$ cat config.mk
export PLATFORM = ihp-sg13g2
export DESIGN_NAME = modular_inverse_flat
export DESIGN_NICKNAME = d
export VERILOG_FILES = /design/src/rtl/modinv_pkg.sv /design/src/rtl/modular_inverse_if.sv /design/src/rtl/modular_inverse_mod_mul_seq.sv /design/src/rtl/modular_inverse.sv /design/src/flat_wrapper.sv
export SDC_FILE = /design/constraint.sdc
export NUM_CORES = 1
export LEC_CHECK = 0
export BUFFER_PORTS_ARGS = -buffer_cell sg13g2_buf_1
export CAP_MARGIN = 40
export CORE_ASPECT_RATIO = 0.75
export CORE_MARGIN = 25
export CORE_UTILIZATION = 35
export DETAILED_ROUTE_END_ITERATION = 16
export SLEW_MARGIN = 25
export SYNTH_ARGS = -nofsm -noshare
export SYNTH_HDL_FRONTEND = slang
export SYNTH_HIERARCHICAL = 1
export SYNTH_SLANG_ARGS = --single-unit
$ cat constraint.sdc
create_clock -name clk -period 34.8 [get_ports clk]
set_clock_uncertainty 0.2 [all_clocks]
set_input_delay 3.48 -clock clk [delete_from_list [all_inputs] [get_ports clk]]
set_output_delay 3.48 -clock clk [all_outputs]
set_load 0.01 [all_outputs]
$ cat src/rtl/modinv_pkg.sv
// Shared types and helpers for the modular inverse block.
// Optional self-check build: define MODINV_CHECK_EN.
package modinv_pkg;

  typedef enum logic [2:0] {
    IDLE,
    SQR_ISS,
    SQR_WB,
    MUL_ISS,
    MUL_WB,
    CHK_ISS,
    CHK_WB,
    DONE
  } modinv_state_e;

`ifdef MODINV_CHECK_EN
  localparam int unsigned CHK_CYCLES = 2;
`else
  localparam int unsigned CHK_CYCLES = 0;
`endif

  // Accept-to-out_valid cycle count for a given operand width.
  function automatic int unsigned modinv_latency(input int unsigned dw);
    return 4 * dw + 1 + CHK_CYCLES;
  endfunction

  // Width of the exponent bit index, $clog2(DATA_WIDTH) with a floor of 1.
  function automatic int unsigned modinv_idx_width(input int unsigned dw);
    return (dw > 1) ? $clog2(dw) : 1;
  endfunction

endpackage

$ cat src/rtl/modular_inverse_if.sv
// Valid/ready request and response bundle for the modular inverse block.
interface modular_inverse_if #(
  parameter int unsigned DATA_WIDTH = 8
);
  logic                  in_valid;
  logic                  in_ready;
  logic [DATA_WIDTH-1:0] a;
  logic [DATA_WIDTH-1:0] modulus;
  logic                  out_valid;
  logic                  out_ready;
  logic [DATA_WIDTH-1:0] result;
  logic                  err;

  modport master (
    output in_valid, a, modulus, out_ready,
    input  in_ready, out_valid, result, err
  );

  modport slave (
    input  in_valid, a, modulus, out_ready,
    output in_ready, out_valid, result, err
  );
endinterface

$ cat src/rtl/modular_inverse_mod_mul_seq.sv
// Registered modular multiplier: p = (x*y) mod modulus, one cycle latency.
module mod_mul_seq #(
  parameter int unsigned DATA_WIDTH = 8
) (
  input  logic                  clk,
  input  logic                  rst,
  input  logic [DATA_WIDTH-1:0] x,
  input  logic [DATA_WIDTH-1:0] y,
  input  logic [DATA_WIDTH-1:0] modulus,
  output logic [DATA_WIDTH-1:0] p
);
  logic [2*DATA_WIDTH-1:0] prod;
  logic [2*DATA_WIDTH-1:0] mod_ext;

  assign prod    = {{DATA_WIDTH{1'b0}}, x} * {{DATA_WIDTH{1'b0}}, y};
  assign mod_ext = {{DATA_WIDTH{1'b0}}, modulus};

  // Register the reduced product; a zero modulus (illegal input) yields 0.
  always_ff @(posedge clk or negedge rst) begin
    if (!rst)
      p <= '0;
    else if (modulus == '0)
      p <= '0;
    else
      p <= DATA_WIDTH'(prod % mod_ext);
  end
endmodule

$ cat src/rtl/modular_inverse.sv
// Modular inverse r = a^(q-2) mod q by constant-time square-and-multiply.
// Optional self-check (a*r mod q == 1) enabled by defining MODINV_CHECK_EN.
module modular_inverse
  import modinv_pkg::*;
#(
  parameter int unsigned DATA_WIDTH    = 8,
  parameter int unsigned MODULUS_WIDTH = DATA_WIDTH
) (
  input  logic               clk,
  input  logic               rst,
  modular_inverse_if.slave   bus
);
  localparam int unsigned IW = modinv_idx_width(DATA_WIDTH);
  localparam logic [IW-1:0] LAST_IDX = IW'(DATA_WIDTH - 1);

  modinv_state_e         state, state_nxt;
  logic [DATA_WIDTH-1:0] acc, a_q, q_q, e_q;
  logic [IW-1:0]         idx;
  logic                  bad_q;
  logic                  out_valid_q, err_q;
  logic [DATA_WIDTH-1:0] result_q;
  logic [DATA_WIDTH-1:0] mul_x, mul_y, prod;
  logic                  in_ready_c, accept, illegal, fail;
`ifdef MODINV_CHECK_EN
  logic                  chk_ok;
`endif

  assign accept  = bus.in_valid && in_ready_c;
  // Bits above MODULUS_WIDTH mark an out-of-range modulus.
  assign illegal = (bus.a == '0) || (bus.a >= bus.modulus) ||
                   (bus.modulus < DATA_WIDTH'(3)) ||
                   ((bus.modulus >> MODULUS_WIDTH) != '0);
`ifdef MODINV_CHECK_EN
  assign fail = bad_q || !chk_ok;
`else
  assign fail = bad_q;
`endif

  mod_mul_seq #(.DATA_WIDTH(DATA_WIDTH)) u_mul (
    .clk     (clk),
    .rst     (rst),
    .x       (mul_x),
    .y       (mul_y),
    .modulus (q_q),
    .p       (prod)
  );

  // State register.
  always_ff @(posedge clk or negedge rst) begin
    if (!rst) state <= IDLE;
    else      state <= state_nxt;
  end

  // Next-state logic: fixed schedule of four states per exponent bit.
  always_comb begin
    state_nxt = state;
    case (state)
      IDLE:    if (accept) state_nxt = SQR_ISS;
      SQR_ISS: state_nxt = SQR_WB;
      SQR_WB:  state_nxt = MUL_ISS;
      MUL_ISS: state_nxt = MUL_WB;
      MUL_WB: begin
        if (idx != '0)
          state_nxt = SQR_ISS;
        else
`ifdef MODINV_CHECK_EN
          state_nxt = CHK_ISS;
`else
          state_nxt = DONE;
`endif
      end
`ifdef MODINV_CHECK_EN
      CHK_ISS: state_nxt = CHK_WB;
      CHK_WB:  state_nxt = DONE;
`endif
      DONE:    if (out_valid_q && bus.out_ready) state_nxt = IDLE;
      default: state_nxt = IDLE;
    endcase
  end

  // Output decode: ready gating and multiplier operand selection.
  always_comb begin
    in_ready_c = (state == IDLE) && rst;
    mul_x      = acc;
    mul_y      = a_q;
    case (state)
      SQR_ISS: mul_y = acc;
      CHK_ISS: begin
        mul_x = a_q;
        mul_y = acc;
      end
      default: ;
    endcase
  end

  // Datapath and output registers.
  always_ff @(posedge clk or negedge rst) begin
    if (!rst) begin
      acc         <= '0;
      a_q         <= '0;
      q_q         <= '0;
      e_q         <= '0;
      idx         <= '0;
      bad_q       <= 1'b0;
      out_valid_q <= 1'b0;
      result_q    <= '0;
      err_q       <= 1'b0;
`ifdef MODINV_CHECK_EN
      chk_ok      <= 1'b0;
`endif
    end else begin
      case (state)
        IDLE: if (accept) begin
          a_q   <= bus.a;
          q_q   <= bus.modulus;
          e_q   <= bus.modulus - DATA_WIDTH'(2);
          acc   <= DATA_WIDTH'(1);
          idx   <= LAST_IDX;
          bad_q <= illegal;
        end
        SQR_WB: acc <= prod;
        // Multiply always runs; its product is kept only for set exponent bits.
        MUL_WB: begin
          if (e_q[idx]) acc <= prod;
          if (idx != '0) idx <= idx - 1'b1;
        end
`ifdef MODINV_CHECK_EN
        CHK_WB: chk_ok <= (prod == DATA_WIDTH'(1));
`endif
        DONE: begin
          if (!out_valid_q) begin
            out_valid_q <= 1'b1;
            result_q    <= fail ? '0 : acc;
            err_q       <= fail;
          end else if (bus.out_ready) begin
            out_valid_q <= 1'b0;
          end
        end
        default: ;
      endcase
    end
  end

  assign bus.in_ready  = in_ready_c;
  assign bus.out_valid = out_valid_q;
  assign bus.result    = result_q;
  assign bus.err       = err_q;
endmodule

$ cat src/flat_wrapper.sv
// flat-port wrapper written by rule: the top's interface ports become plain ports
module modular_inverse_flat import modinv_pkg::*;
#(
  parameter int unsigned DATA_WIDTH    = 8,
  parameter int unsigned MODULUS_WIDTH = DATA_WIDTH
)
  (clk, rst, bus_in_valid, bus_a, bus_modulus, bus_out_ready, bus_in_ready, bus_out_valid, bus_result, bus_err);
  modular_inverse_if #(.DATA_WIDTH(DATA_WIDTH)) bus_i ();
  input  logic clk;
  input  logic rst;
  input wire logic [$bits(bus_i.in_valid)-1:0] bus_in_valid;
  input wire logic [$bits(bus_i.a)-1:0] bus_a;
  input wire logic [$bits(bus_i.modulus)-1:0] bus_modulus;
  input wire logic [$bits(bus_i.out_ready)-1:0] bus_out_ready;
  output wire logic [$bits(bus_i.in_ready)-1:0] bus_in_ready;
  output wire logic [$bits(bus_i.out_valid)-1:0] bus_out_valid;
  output wire logic [$bits(bus_i.result)-1:0] bus_result;
  output wire logic [$bits(bus_i.err)-1:0] bus_err;
  assign bus_i.in_valid = bus_in_valid;
  assign bus_i.a = bus_a;
  assign bus_i.modulus = bus_modulus;
  assign bus_i.out_ready = bus_out_ready;
  assign bus_in_ready = bus_i.in_ready;
  assign bus_out_valid = bus_i.out_valid;
  assign bus_result = bus_i.result;
  assign bus_err = bus_i.err;
  modular_inverse #(.DATA_WIDTH(DATA_WIDTH), .MODULUS_WIDTH(MODULUS_WIDTH)) u_core (.clk(clk), .rst(rst), .bus(bus_i));
endmodule
# Word level (Yosys, flattened, before mapping)
# Cells that the tools add are included.
[totals]
word_cells = 64
in_bits = 20
ff_bits = 57
out_inout_bits = 11
[op_classes]
order_cmp = 3
bitwise = 1
reduce_logical = 17
n_mux = 18
n_div = 1
n_addsub = 2
eq_ne = 10
n_mul = 1
[ops]
columns = ["operator", "count"]
rows = [
  ["two-way mux 8 bit", 6],
  ["case mux 8 bit (3 select lines)", 1],
  ["case mux 3 bit (6 select lines)", 1],
  ["logical NOT 8 bit", 2],
  ["remainder unit 16 x 8 -> 16 bit", 1],
  ["multiplier 8 x 8 -> 16 bit", 1],
  ["two-way mux 3 bit", 5],
  ["== test 3 bit (second input constant)", 3],
  [">= comparator 8 bit", 1],
  ["< comparator 8 x 2 -> 1 bit (second input constant)", 1],
  ["!= test 2 x 1 -> 1 bit (second input constant)", 4],
  ["subtractor 8 x 2 -> 8 bit (second input constant)", 1],
  ["== test 3 x 2 -> 1 bit (second input constant)", 2],
  ["case mux 3 bit (2 select lines)", 1],
  ["AND reduction 2 bit", 3],
  ["AND reduction 3 bit", 2],
  ["nonzero test 3 bit", 2],
  ["< comparator 3 x 4 -> 1 bit (second input constant)", 1],
  ["binary-select mux 1 bit (select 3 bit)", 1],
  ["== test 3 x 1 -> 1 bit (second input constant)", 1],
  ["logical AND 1 bit", 3],
  ["logical NOT 3 bit", 1],
  ["two-way mux 1 bit", 3],
  ["subtractor 3 x 1 -> 3 bit (second input constant)", 1],
  ["4 further kinds", 5],
]

# Longest topological paths before layout
# Gate-level depths: netlist of the first run.
[depth]
depth_word = 6
mapped_depth = 150
mapped_depth_nobuf = 112

# By module
# The synthesis of the first run kept the hierarchy.
[by_module_without_submodules]
columns = ["module", "cells_each", "area_per_inst_um2", "n_inst", "seq_area_each_um2"]
rows = [
  ["mod_mul_seq", 1912, 20021.8, 1, 391.9],
  ["modular_inverse", 239, 4586.7, 1, 2351.5],
]

# Worst setup path after synthesis of the first run
# Ideal clock, no wire load.
[synth_path]
path_kind = "flip-flop to flip-flop"
startpoint = "reg u_core.state[0]"
endpoint = "reg u_core.u_mul.p[1]"
setup_ns = 0.127
required_ns = 34.473
path_slack_ns = 18.478
period_less_slack_ns = 16.322
n_path_buf = 30
t_arrival_ns = 15.996
path_stages_with_launch = 143
path_cell_list = "dfrbpq_1 buf_8 nor2b_1 buf_2 nand2_2 mux2_1 buf_4 buf_8 nand4_1 o21ai_1 buf_2 xor2_1 xnor2_1 xor2_1 xnor2_1 or3_2 buf_8 a221oi_1 [... 107 more ...] nor3_2 a221oi_1 nor3_2 o21ai_1 buf_2 a21oi_1 nor4_2 xnor2_1 o21ai_1 a21o_2 a221oi_1 nor4_2 a221oi_1 o21ai_1 buf_8 mux2_1 a21o_1 a21oi_1"
[synth_via]
word_cells_on_any_way = 8
classes_between = "1 x mul; 1 x div; 2 x eq/ne; 3 x mux; 1 x reduce/logical"
[synth_rtl]
columns = ["item", "line_no", "source"]
rows = [
  ["start, declared", "modular_inverse.sv:16", "modinv_state_e state, state_nxt;"],
  ["start signal, assigned", "modular_inverse.sv:51", "else state <= state_nxt;"],
  ["== test 3 bit", "modular_inverse.sv:86", "case (state)"],
  ["two-way mux 8 bit", "modular_inverse.sv:86", ""],
  ["net u_core.mul_x[2]", "modular_inverse.sv:22", "logic [DATA_WIDTH-1:0] mul_x, mul_y, prod;"],
  ["multiplier 8 x 8 -> 16 bit", "modular_inverse_mod_mul_seq.sv:15", "assign prod = {{DATA_WIDTH{1'b0}}, x} * {{DATA_WIDTH{1'b0}}, y};"],
  ["remainder unit 16 x 8 -> 16 bit", "modular_inverse_mod_mul_seq.sv:25", "p <= DATA_WIDTH'(prod % mod_ext);"],
  ["two-way mux 8 bit", "modular_inverse_mod_mul_seq.sv:22", "else if (modulus == '0)"],
  ["end signal, assigned", "modular_inverse_mod_mul_seq.sv:25", ""],
  ["end, declared", "modular_inverse_mod_mul_seq.sv:10", "output logic [DATA_WIDTH-1:0] p"],
]
# The timed path passes the listed nets, and every way through them passes these cells.
# A chain may end at the register's enable or synchronous reset.

# Worst setup path after layout of the first run
[layout_path]
startpoint = "reg u_core.state[1]"
endpoint = "reg u_core.u_mul.p[1]"
# The elaborated chain is that of the path after synthesis.

==> results of run 1 <==
-- cell usage after synthesis (all sizes together), types with 19 or more instances --
cell type  number  share of area, %
a22oi          54               2.4
o21ai         221               8.1
mux2           71               5.2
a221oi         39               2.3
nand2b         44               1.6
xor2           58               3.4
nor3           72               2.9
dfrbpq         56                11
nor2          179               5.4
a21oi         197               7.8
inv            97               2.2
and2           61               2.3
a21o           63               3.3
nor2b          27               1.0
nor4           30               2.0
buf           242                12
nand3          85               3.1
nand4          19              0.84
or2            35               1.3
nand2         265               7.9
xnor2         175                10
-- worst min-delay path, cell delays in order, from the launching register on --
cell	delay, ns
dfrbpq_1	0.16
inv_1	0.03
o21ai_1	0.05
-- cell families after synthesis --
| kind of cell | Yosys count | synth area share [%] |
|---|---|---|
| AND/OR/NAND/NOR | 877 | 31.7 |
| AO/OA/AOI/OAI | 574 | 23.9 |
| buffers and inverters | 339 | 14.2 |
| XOR/XNOR | 233 | 13.7 |
| multiplexers | 72 | 5.40 |
| flip-flops | 56 | 11.1 |
-- routing by layer --
metal | track usage, % | part of all wire, % | vias to the layer above
Metal3 | 12.2 | 48 | 532
Metal2 | 15.7 | 47 | 6640
Metal1 | - | - | 7189
Metal4 | 0.0344 | 4.7 | 8
Metal5 | 0 | 0.13 | -
-- metrics by stage --
stage / std cells / util [%]
finish: 2084 / 33.6
global route: 2084 / 33.6
CTS: 2084 / 33.6
detailed placement: 2075 / 33.0
global placement: 2075 / 33.0
floorplan: 2151 / -
-- state kept, by name (all words and copies together) (netlist names) --
register	count
u_core/bad_q	1
u_core/e_q	7
u_core/a_q	8
u_core/bus.err	1
u_core/state	3
u_core/q_q	8
u_core/bus.result	8
u_core/bus.out_valid	1
u_core/u_mul/p	8
u_core/idx	3
u_core/acc	8
-- path summary, 6_finish.rpt --
| path | to | start | cells past startpoint |
|---|---|---|---|
| min reg2reg | u_core/acc[5] | u_core/u_mul/p[5] | 2 |
| max reg2reg | u_core/u_mul/p[1] | u_core/state[1] | 121 |
| min | u_core/acc[5] | u_core/u_mul/p[5] | 2 |
| max in group asynchronous | u_core/q_q[2] | rst | 5 |
| max | u_core/u_mul/p[1] | u_core/state[1] | 121 |
| min in group asynchronous | u_core/bus.out_valid | rst | 1 |
-- cell type report --
type	count	area (um2)	share of cell area, %
clock buffers	9	408	1.75
inverters	97	530	2.28
multi-input cells	1756	18400	79.0
flip-flops and latches	56	2740	11.8
repair buffers	166	1200	5.18
==> metrics, run 1 <==
outcome=finished, final reports clean; slowest cell on the critical path=a221oi_1; initial core utilization=35.5%; Worst Hold Class=reg -> reg; Period Utilization, post-route=61.6%; Clock transition at path regs=0.02 ns; Root Driver=buf_16; average wire per standard cell=26.0 um; largest net degree at the start of global routing=9; htree depth=3; routed vias/inst=6.89; post-CTS sizing=0; Ports=31; DR iter-0 viols=1012; Syn. warnings=5; Buf+Inv Stages, Crit Path=11; Yosys reg bits=56; CP required=34.63 ns; first-pass GRT wire length=86200 um; sequential share of the synthesized area=11.1%; total number of vias=14400; port bufs=30; GPL Wtd Cong=0.500; Die X=356 um; CTS Buffer Depth=2; most common cell after layout, fill and taps aside=nand2_1; Setup CP Type=reg -> reg; share of cells above drive strength 1=4.17%; final hold violation count=0; Final Critical Period=21.45 ns; Crit path max-delay family=compound AO/OA/AOI/OAI gates; antenna diode count=0; Max Cap Viol=0; TritonCTS clock tree=done; CTS Hold Bufs=0; CP endpoint kind=flop; post-place instance area=22900 um2; final setup violation count=0; Layout Nets=2106; final wirelength=54100 um; Tapcell Cnt=0; grt ovf=0; setup repair bufs after CTS=0; DR WL Metal3=26200 um; Metal4 wire len=2540 um; synthesized area=24600 um2; Max Clk Rate=46.6 MHz; most used cell along the critical path=o21ai_1; Max stage delay on crit path=0.48 ns; net count after synthesis=2171; DRC violations left=0; Detail Route Antenna Nets=0; Placeable Area=69200 um2; vias in the first global route=13900; Worst Tran Pin Value=0.688 ns; CTS Buf Count=9; Tot GR Track Use=6.91%; Sink Count=56; filler instances=4667; flop2flop setup slack=13.35 ns; die area=99600 um2; fin area=23300 um2; Slew Limit Headroom=72.6%; CP startpoint kind=flop; most frequent cells in the layout=258 x nand2_1, 221 x o21ai_1, 175 x xnor2_1; cells after synthesis=2151; initial antenna violation count=0; Worst-Skew Late Latency=0.16 ns; CP max FO=8; Mapped Avg Cell Area=11.4 um2; top_reg_cell synth=dfrbpq_1; PnR worst setup slack=13.35 ns; Place WS=13.94 ns; final setup TNS=0 ns; Hold WS=0.0793 ns; Area Growth Syn to Fin=-5.47%; Pre-Repair DR Iteration Count=5; Rows=60; Die Y=280 um; worst path arrival time=21.28 ns; Metal2 wire length=25300 um; max-slew violations=0; unrepaired setup endpoints after global routing=no; Yosys cell types=45; max-fanout violation count=0; DPL Wire Length=44600 um
Power of run 1 is left out: the tool's default activity adds up to more than one toggle a clock period on the data nets, which glitch-free logic cannot reach.
==> run 2: changes to the inputs <==
--- a/config.mk
+++ b/config.mk
@@ -5,6 +5,7 @@
 export SDC_FILE = /design/constraint.sdc
 export NUM_CORES = 1
 export LEC_CHECK = 0
+export ABC_AREA = 1
 export BUFFER_PORTS_ARGS = -buffer_cell sg13g2_buf_1
 export CAP_MARGIN = 40
 export CORE_ASPECT_RATIO = 0.75
==> constraint.sdc (replaced) <==
create_clock -name clk -period 20.9 [get_ports clk]
set_clock_uncertainty 0.2 [all_clocks]
set_input_delay 2.09 -clock clk [delete_from_list [all_inputs] [get_ports clk]]
set_output_delay 2.09 -clock clk [all_outputs]
set_load 0.01 [all_outputs]
==> run 2 against run 1 <==
Effect of this change:
- setup slack lost 9.0 ns
- first-iteration DRC count is 67% lower
- global-route usage shrank 1.1 points
- count of clock-buffer cells in the layout is the same
- sequential cell count unchanged
- via count decreased by 32%
- fmax rose by 29%
- die area shrank 24%
- core utilization grew 2.4 points
- largest cell class unchanged
- highest routed layer is now Metal4
==> metrics, run 2 <==
outcome=finished, final reports clean; filler instances=3361 (-28%); Mapped Avg Cell Area=10.5 um2 (-8.0%); routed vias/inst=5.68 (-18%); worst path arrival time=16.40 ns (-4.88 ns); Pre-Repair DR Iteration Count=4 (-1); DRC violations left=0 (unchanged); GPL Wtd Cong=0.482 (-3.4%); sequential share of the synthesized area=15.6% (+4.5 points); Yosys cell types=35 (-22%); net count after synthesis=1691 (-22%); CTS Buffer Depth=2 (unchanged); CP max FO=8 (unchanged); grt ovf=0 (unchanged); Detail Route Antenna Nets=0 (unchanged); area leader, netlist=dfrbpq_1; Yosys reg bits=56 (unchanged); Period Utilization, post-route=79.3% (+18 points); Rows=50 (-17%); Syn. warnings=5 (unchanged); Root Driver=buf_8; average wire per standard cell=19.5 um (-25%); synthesized area=17600 um2 (-29%); most common library cells after synthesis=372 x nand2_1, 181 x nor2_1, 169 x inv_1; first-pass GRT wire length=55000 um (-36%); PnR worst setup slack=4.34 ns (-9.01 ns); TritonCTS clock tree=done; top cell type's share of synthesized area=15.6% (+4.5 points); Place WS=4.47 ns (-9.47 ns); Placeable Area=48800 um2 (-30%); CP required=20.74 ns (-13.89 ns); Sink Count=56 (unchanged); post-CTS sizing=0 (unchanged); Worst-Skew Late Latency=0.17 ns (about the same); CTS Hold Bufs=0 (unchanged); initial core utilization=36.0% (+0.49 points); DPL Wire Length=28800 um (-36%); max-fanout violation count=0 (unchanged); max-slew violations=0 (unchanged); CP endpoint kind=flop; Max Clk Rate=60.4 MHz (+29%); Ports=31 (unchanged); Tot GR Track Use=5.80% (-1.1 points); die area=75400 um2 (-24%); CTS Buf Count=9 (unchanged); Setup CP Type=reg -> reg; largest net degree at the start of global routing=9 (unchanged); Slew Limit Headroom=80.3% (+7.7 points); Die X=309 um (-13%); port bufs=30 (unchanged); top_reg_cell synth=dfrbpq_1; Final Critical Period=16.56 ns (-4.89 ns); final setup TNS=0 ns (unchanged); Worst Tran Pin Value=0.495 ns (-0.193 ns); most common cell after layout, fill and taps aside=nand2_1; cells after synthesis=1671 (-22%); WHS Path Cells=2 (unchanged); Layout Nets=1742 (-17%); most used cell along the critical path=nand2_2; most frequent cells in the layout=372 x nand2_1, 181 x nor2_1, 169 x inv_1; antenna diode count=0 (unchanged); unrepaired setup endpoints after global routing=no; FF-to-FF path depth=180 (+49%); Max stage delay on crit path=0.39 ns (-0.09 ns); Tapcell Cnt=0 (unchanged); htree depth=3 (unchanged); DR iter-0 viols=335 (-67%); final hold violation count=0 (unchanged); total number of vias=9770 (-32%); final setup violation count=0 (unchanged); Clock transition at path regs=0.03 ns (about the same); synth top area cells=dfrbpq_1 16%, nand2_1 15%, xnor2_1 8.2%; CP startpoint kind=flop; Area Growth Syn to Fin=0.0206%; Worst Hold Class=reg -> reg; Die Y=244 um (-13%); count leader, synth=nand2_1; share of cells above drive strength 1=11.0% (+6.9 points); setup repair bufs after CTS=0 (unchanged); slowest cell on the critical path=a21oi_1; Max Cap Viol=0 (unchanged); initial antenna violation count=0 (unchanged); vias in the first global route=9854 (-29%); final wirelength=33500 um (-38%)
-- run 2: worst paths after layout --
| check | start | endpoint | slack (ns) |
|---|---|---|---|
| setup / recovery | u_core/state[0] | u_core/u_mul/p[6] | 4.34 |
| hold / removal | u_core/bus.result[3] | u_core/bus.result[3] | 0.09 |
| setup reg to reg | u_core/state[0] | u_core/u_mul/p[6] | 4.34 |
| hold reg to reg | u_core/bus.result[3] | u_core/bus.result[3] | 0.09 |
| max in group asynchronous | rst | u_core/bus.result[1] | 17.81 |
| min in group asynchronous | rst | u_core/bad_q | 1.93 |
-- run 2: critical path: cells and delay by family, from the launching register on --
| family | cells | cell delay [ns] |
|---|---|---|
| xor gates and xnor gates | 7 | 0.97 |
| buffers and inverters | 19 | 2.28 |
| DFF | 1 | 0.23 |
| AOI/OAI and AO/OA | 21 | 2.63 |
| and+or+nand+nor | 133 | 10.09 |
-- run 2: metal layers --
metal,vias to the layer above,GRT usage [%],wire length (um)
Metal1,5386,-,-
Metal2,4271,12.5,16500
Metal3,113,10.8,16500
Metal4,0,0,452
Metal5,-,0,0
-- run 2: stage by stage --
step | hold WS [ns] | utilization (%) | std cells | instance area, um2
floorplan | 0.0657 | - | 1671 | 17600
global placement | 0.0752 | 35.6 | 1711 | 17400
detailed placement | 0.0786 | 35.6 | 1711 | 17400
CTS | 0.0881 | 36.0 | 1720 | 17600
global route | 0.101 | 36.0 | 1720 | 17600
finish | 0.0862 | 36.0 | 1720 | 17600
-- run 2: kinds of logic (layout without fill, tap and decap cells) --
| logic type | count (synthesis) | after routing | share of synthesized area (%) |
|---|---|---|---|
| compound gates | 234 | 234 | 13.4 |
| xor+xnor | 153 | 153 | 12.6 |
| buf+inv | 241 | 290 | 11.2 |
| flops | 56 | 56 | 15.6 |
| mux | 3 | 3 | 0.310 |
| simple gates | 984 | 984 | 46.9 |
-- run 2: layout make-up --
class | count | area, um2 | share of cell area [%]
clock buffers | 9 | 212 | 1.21
inverters | 187 | 1080 | 6.12
multi-input cells | 1374 | 12900 | 73.2
flip-flops and latches | 56 | 2740 | 15.6
repair buffers | 94 | 682 | 3.88
Power of run 2 is left out for the same reason.
==> run 3: changes to the inputs <==
==> constraint.sdc (replaced) <==
create_clock -name clk -period 13.4 [get_ports clk]
set_clock_uncertainty 0.2 [all_clocks]
set_input_delay 1.34 -clock clk [delete_from_list [all_inputs] [get_ports clk]]
set_output_delay 1.34 -clock clk [all_outputs]
set_load 0.01 [all_outputs]
==> run 3 against run 2 <==
Effect of this change:
- the flow now finishes with violations (setup timing)
- count of clock-buffer cells in the layout unchanged
- core utilization rose by 14 points
- setup slack got worse by 6.1 ns
- wire length up 38%
- sequential cell count stayed put
- design area rose by 38%
- sequential share of layout area fell by 4.3 points
- global-route usage rose by 2.0 points
- die area is the same
- highest routed layer is now Metal5
==> metrics, run 3 (synthesis results as in run 2) <==
outcome=finished with violations; violated checks=setup timing; GPL Wtd Cong=0.488 (+1.2%); grt ovf=0 (unchanged); Pre-Repair DR Iteration Count=5 (+1); Layout Nets=2577 (+48%); final wirelength=46200 um (+38%); CP startpoint kind=flop; Worst Hold Class=reg -> reg; Die X=309 um (unchanged); antenna diode count=0 (unchanged); fin util=49.9% (+14 points); most frequent cells in the layout=885 x buf_1, 333 x nand2_1, 163 x nor2_1; Sink Count=56 (unchanged); vias in the first global route=12700 (+29%); hold path start=u_core/bus.result[3]; filler instances=3050 (-9.3%); largest net degree at the start of global routing=9 (unchanged); CTS Buf Count=9 (unchanged); unrepaired setup endpoints after global routing=yes; initial core utilization=36.0% (unchanged); Ports=31 (unchanged); Metal2 wire length=23100 um (+40%); initial antenna violation count=0 (unchanged); max-fanout violation count=0 (unchanged); Worst-Skew Late Latency=0.17 ns (about the same); Metal4 wire len=2920 um (+550%); die area=75400 um2 (unchanged); Slew Limit Headroom=86.8% (+6.6 points); CP required=13.25 ns (-7.49 ns); WHS Path Cells=2 (unchanged); Max stage delay on crit path=0.21 ns (-0.18 ns); CTS Hold Bufs=0 (unchanged); Tot GR Track Use=7.81% (+2.0 points); Max Cap Viol=0 (unchanged); Setup CP Type=reg -> reg; Root Driver=buf_8; slowest cell on the critical path=o21ai_1; routed vias/inst=5.19 (-8.6%); max-slew violations=0 (unchanged); TritonCTS clock tree=done; DRC violations left=0 (unchanged); Die Y=244 um (unchanged); Detail Route Antenna Nets=0 (unchanged); FF-to-FF path depth=179 (-0.56%); average wire per standard cell=18.1 um (-7.0%); reg2reg start=u_core/state[0]; Worst Tran Pin Value=0.330 ns (-0.165 ns); CP endpoint kind=flop; CP max FO=8 (unchanged); Tapcell Cnt=0 (unchanged); worst hold endpoint=u_core/bus.result[3]; DPL Wire Length=34500 um (+20%); htree depth=3 (unchanged); CTS Buffer Depth=2 (unchanged); final setup violation count=8 (+8); worst r2r dst=u_core/u_mul/p[1]; Rows=50 (unchanged); port bufs=30 (unchanged); worst path arrival time=14.98 ns (-1.42 ns); most common cell after layout, fill and taps aside=buf_1; max layer used=Metal5; Placeable Area=48800 um2 (unchanged); DR WL Metal3=20200 um (+22%); final hold violation count=0 (unchanged); total number of vias=13300 (+36%); Clock transition at path regs=0.03 ns (about the same); Max Clk Rate=66.1 MHz (+9.5%); flop2flop setup slack=-1.73 ns (-6.07 ns); Final Critical Period=15.13 ns (-1.43 ns); DR iter-0 viols=730 (+120%); Area Growth Syn to Fin=38.5%; share of cells above drive strength 1=12.8% (+1.8 points); first-pass GRT wire length=73400 um (+34%); PnR worst setup slack=-1.73 ns (-6.07 ns); Period Utilization, post-route=113% (+34 points); most used cell along the critical path=nand2_2
==> run 3: cell count changes in the layout (fill, tap and decap cells not counted), moves of 19 or more <==
cell / delta
nand2_2: +39
nand2_1: -39
buf_1: +791
buf_2: +24
a21oi_2: +19
a21oi_1: -19
==> run 3: area by class of cell <==
type,instances,area [um2],share of cell area (%)
multi-input combinational,1374,13200,54.3
timing repair buffer,929,7090,29.1
sequential,56,2750,11.3
inverter,187,1090,4.47
clock buffer,9,212,0.871
==> run 3: timing repair <==
item                                    CTS  global route
gates resized for setup                  53            67
pin swaps                                42            84
setup buffers                           244            83
endpoints found under the setup margin    8             8
==> run 3: stage by stage <==
step           cell area [um2]  TNS, ns  hold WS (ns)  instances  setup slack [ns]
4_1_cts                  23600    -5.75        0.0909       2489            -0.732
6_report                 24400   -13.67        0.0893       2555             -1.73
2_1_floorplan            17600        0        0.0657       1671             0.276
3_5_place_dp             21400    -8.28        0.0810       2236             -1.06
3_3_place_gp             21400    -2.41        0.0759       2236            -0.359
5_1_grt                  24400   -24.26         0.109       2555             -3.05
==> run 3: worst max-delay path, delay by kind of cell, from the launching register on <==
family          cells  cell delay (ns)
simple gates      104             7.49
buf+inv            45             3.29
xor+xnor           15             2.16
compound gates     15             1.68
flops               1             0.18
==> run 3: layer usage <==
metal   track usage, %  vias to the layer above
Metal5               0                        -
Metal4           0.625                        3
Metal3            12.9                      475
Metal2            18.4                     5726
Metal1               -                     7065
==> run 3: how the worst max path moves through the flow <==
stage / from / to / slack, ns / cells after the start
2_1_floorplan: u_core/state[0] / u_core/u_mul/p[0] / 0.28 / 170
6_report: u_core/state[0] / u_core/u_mul/p[1] / -1.73 / 179
3_5_place_dp: u_core/state[0] / u_core/u_mul/p[1] / -1.06 / 175
4_1_cts: u_core/state[0] / u_core/u_mul/p[4] / -0.73 / 181
5_1_grt: u_core/state[0] / u_core/u_mul/p[1] / -3.05 / 177
3_3_place_gp: u_core/state[0] / u_core/u_mul/p[2] / -0.36 / 174
Power of run 3 is left out for the same reason.
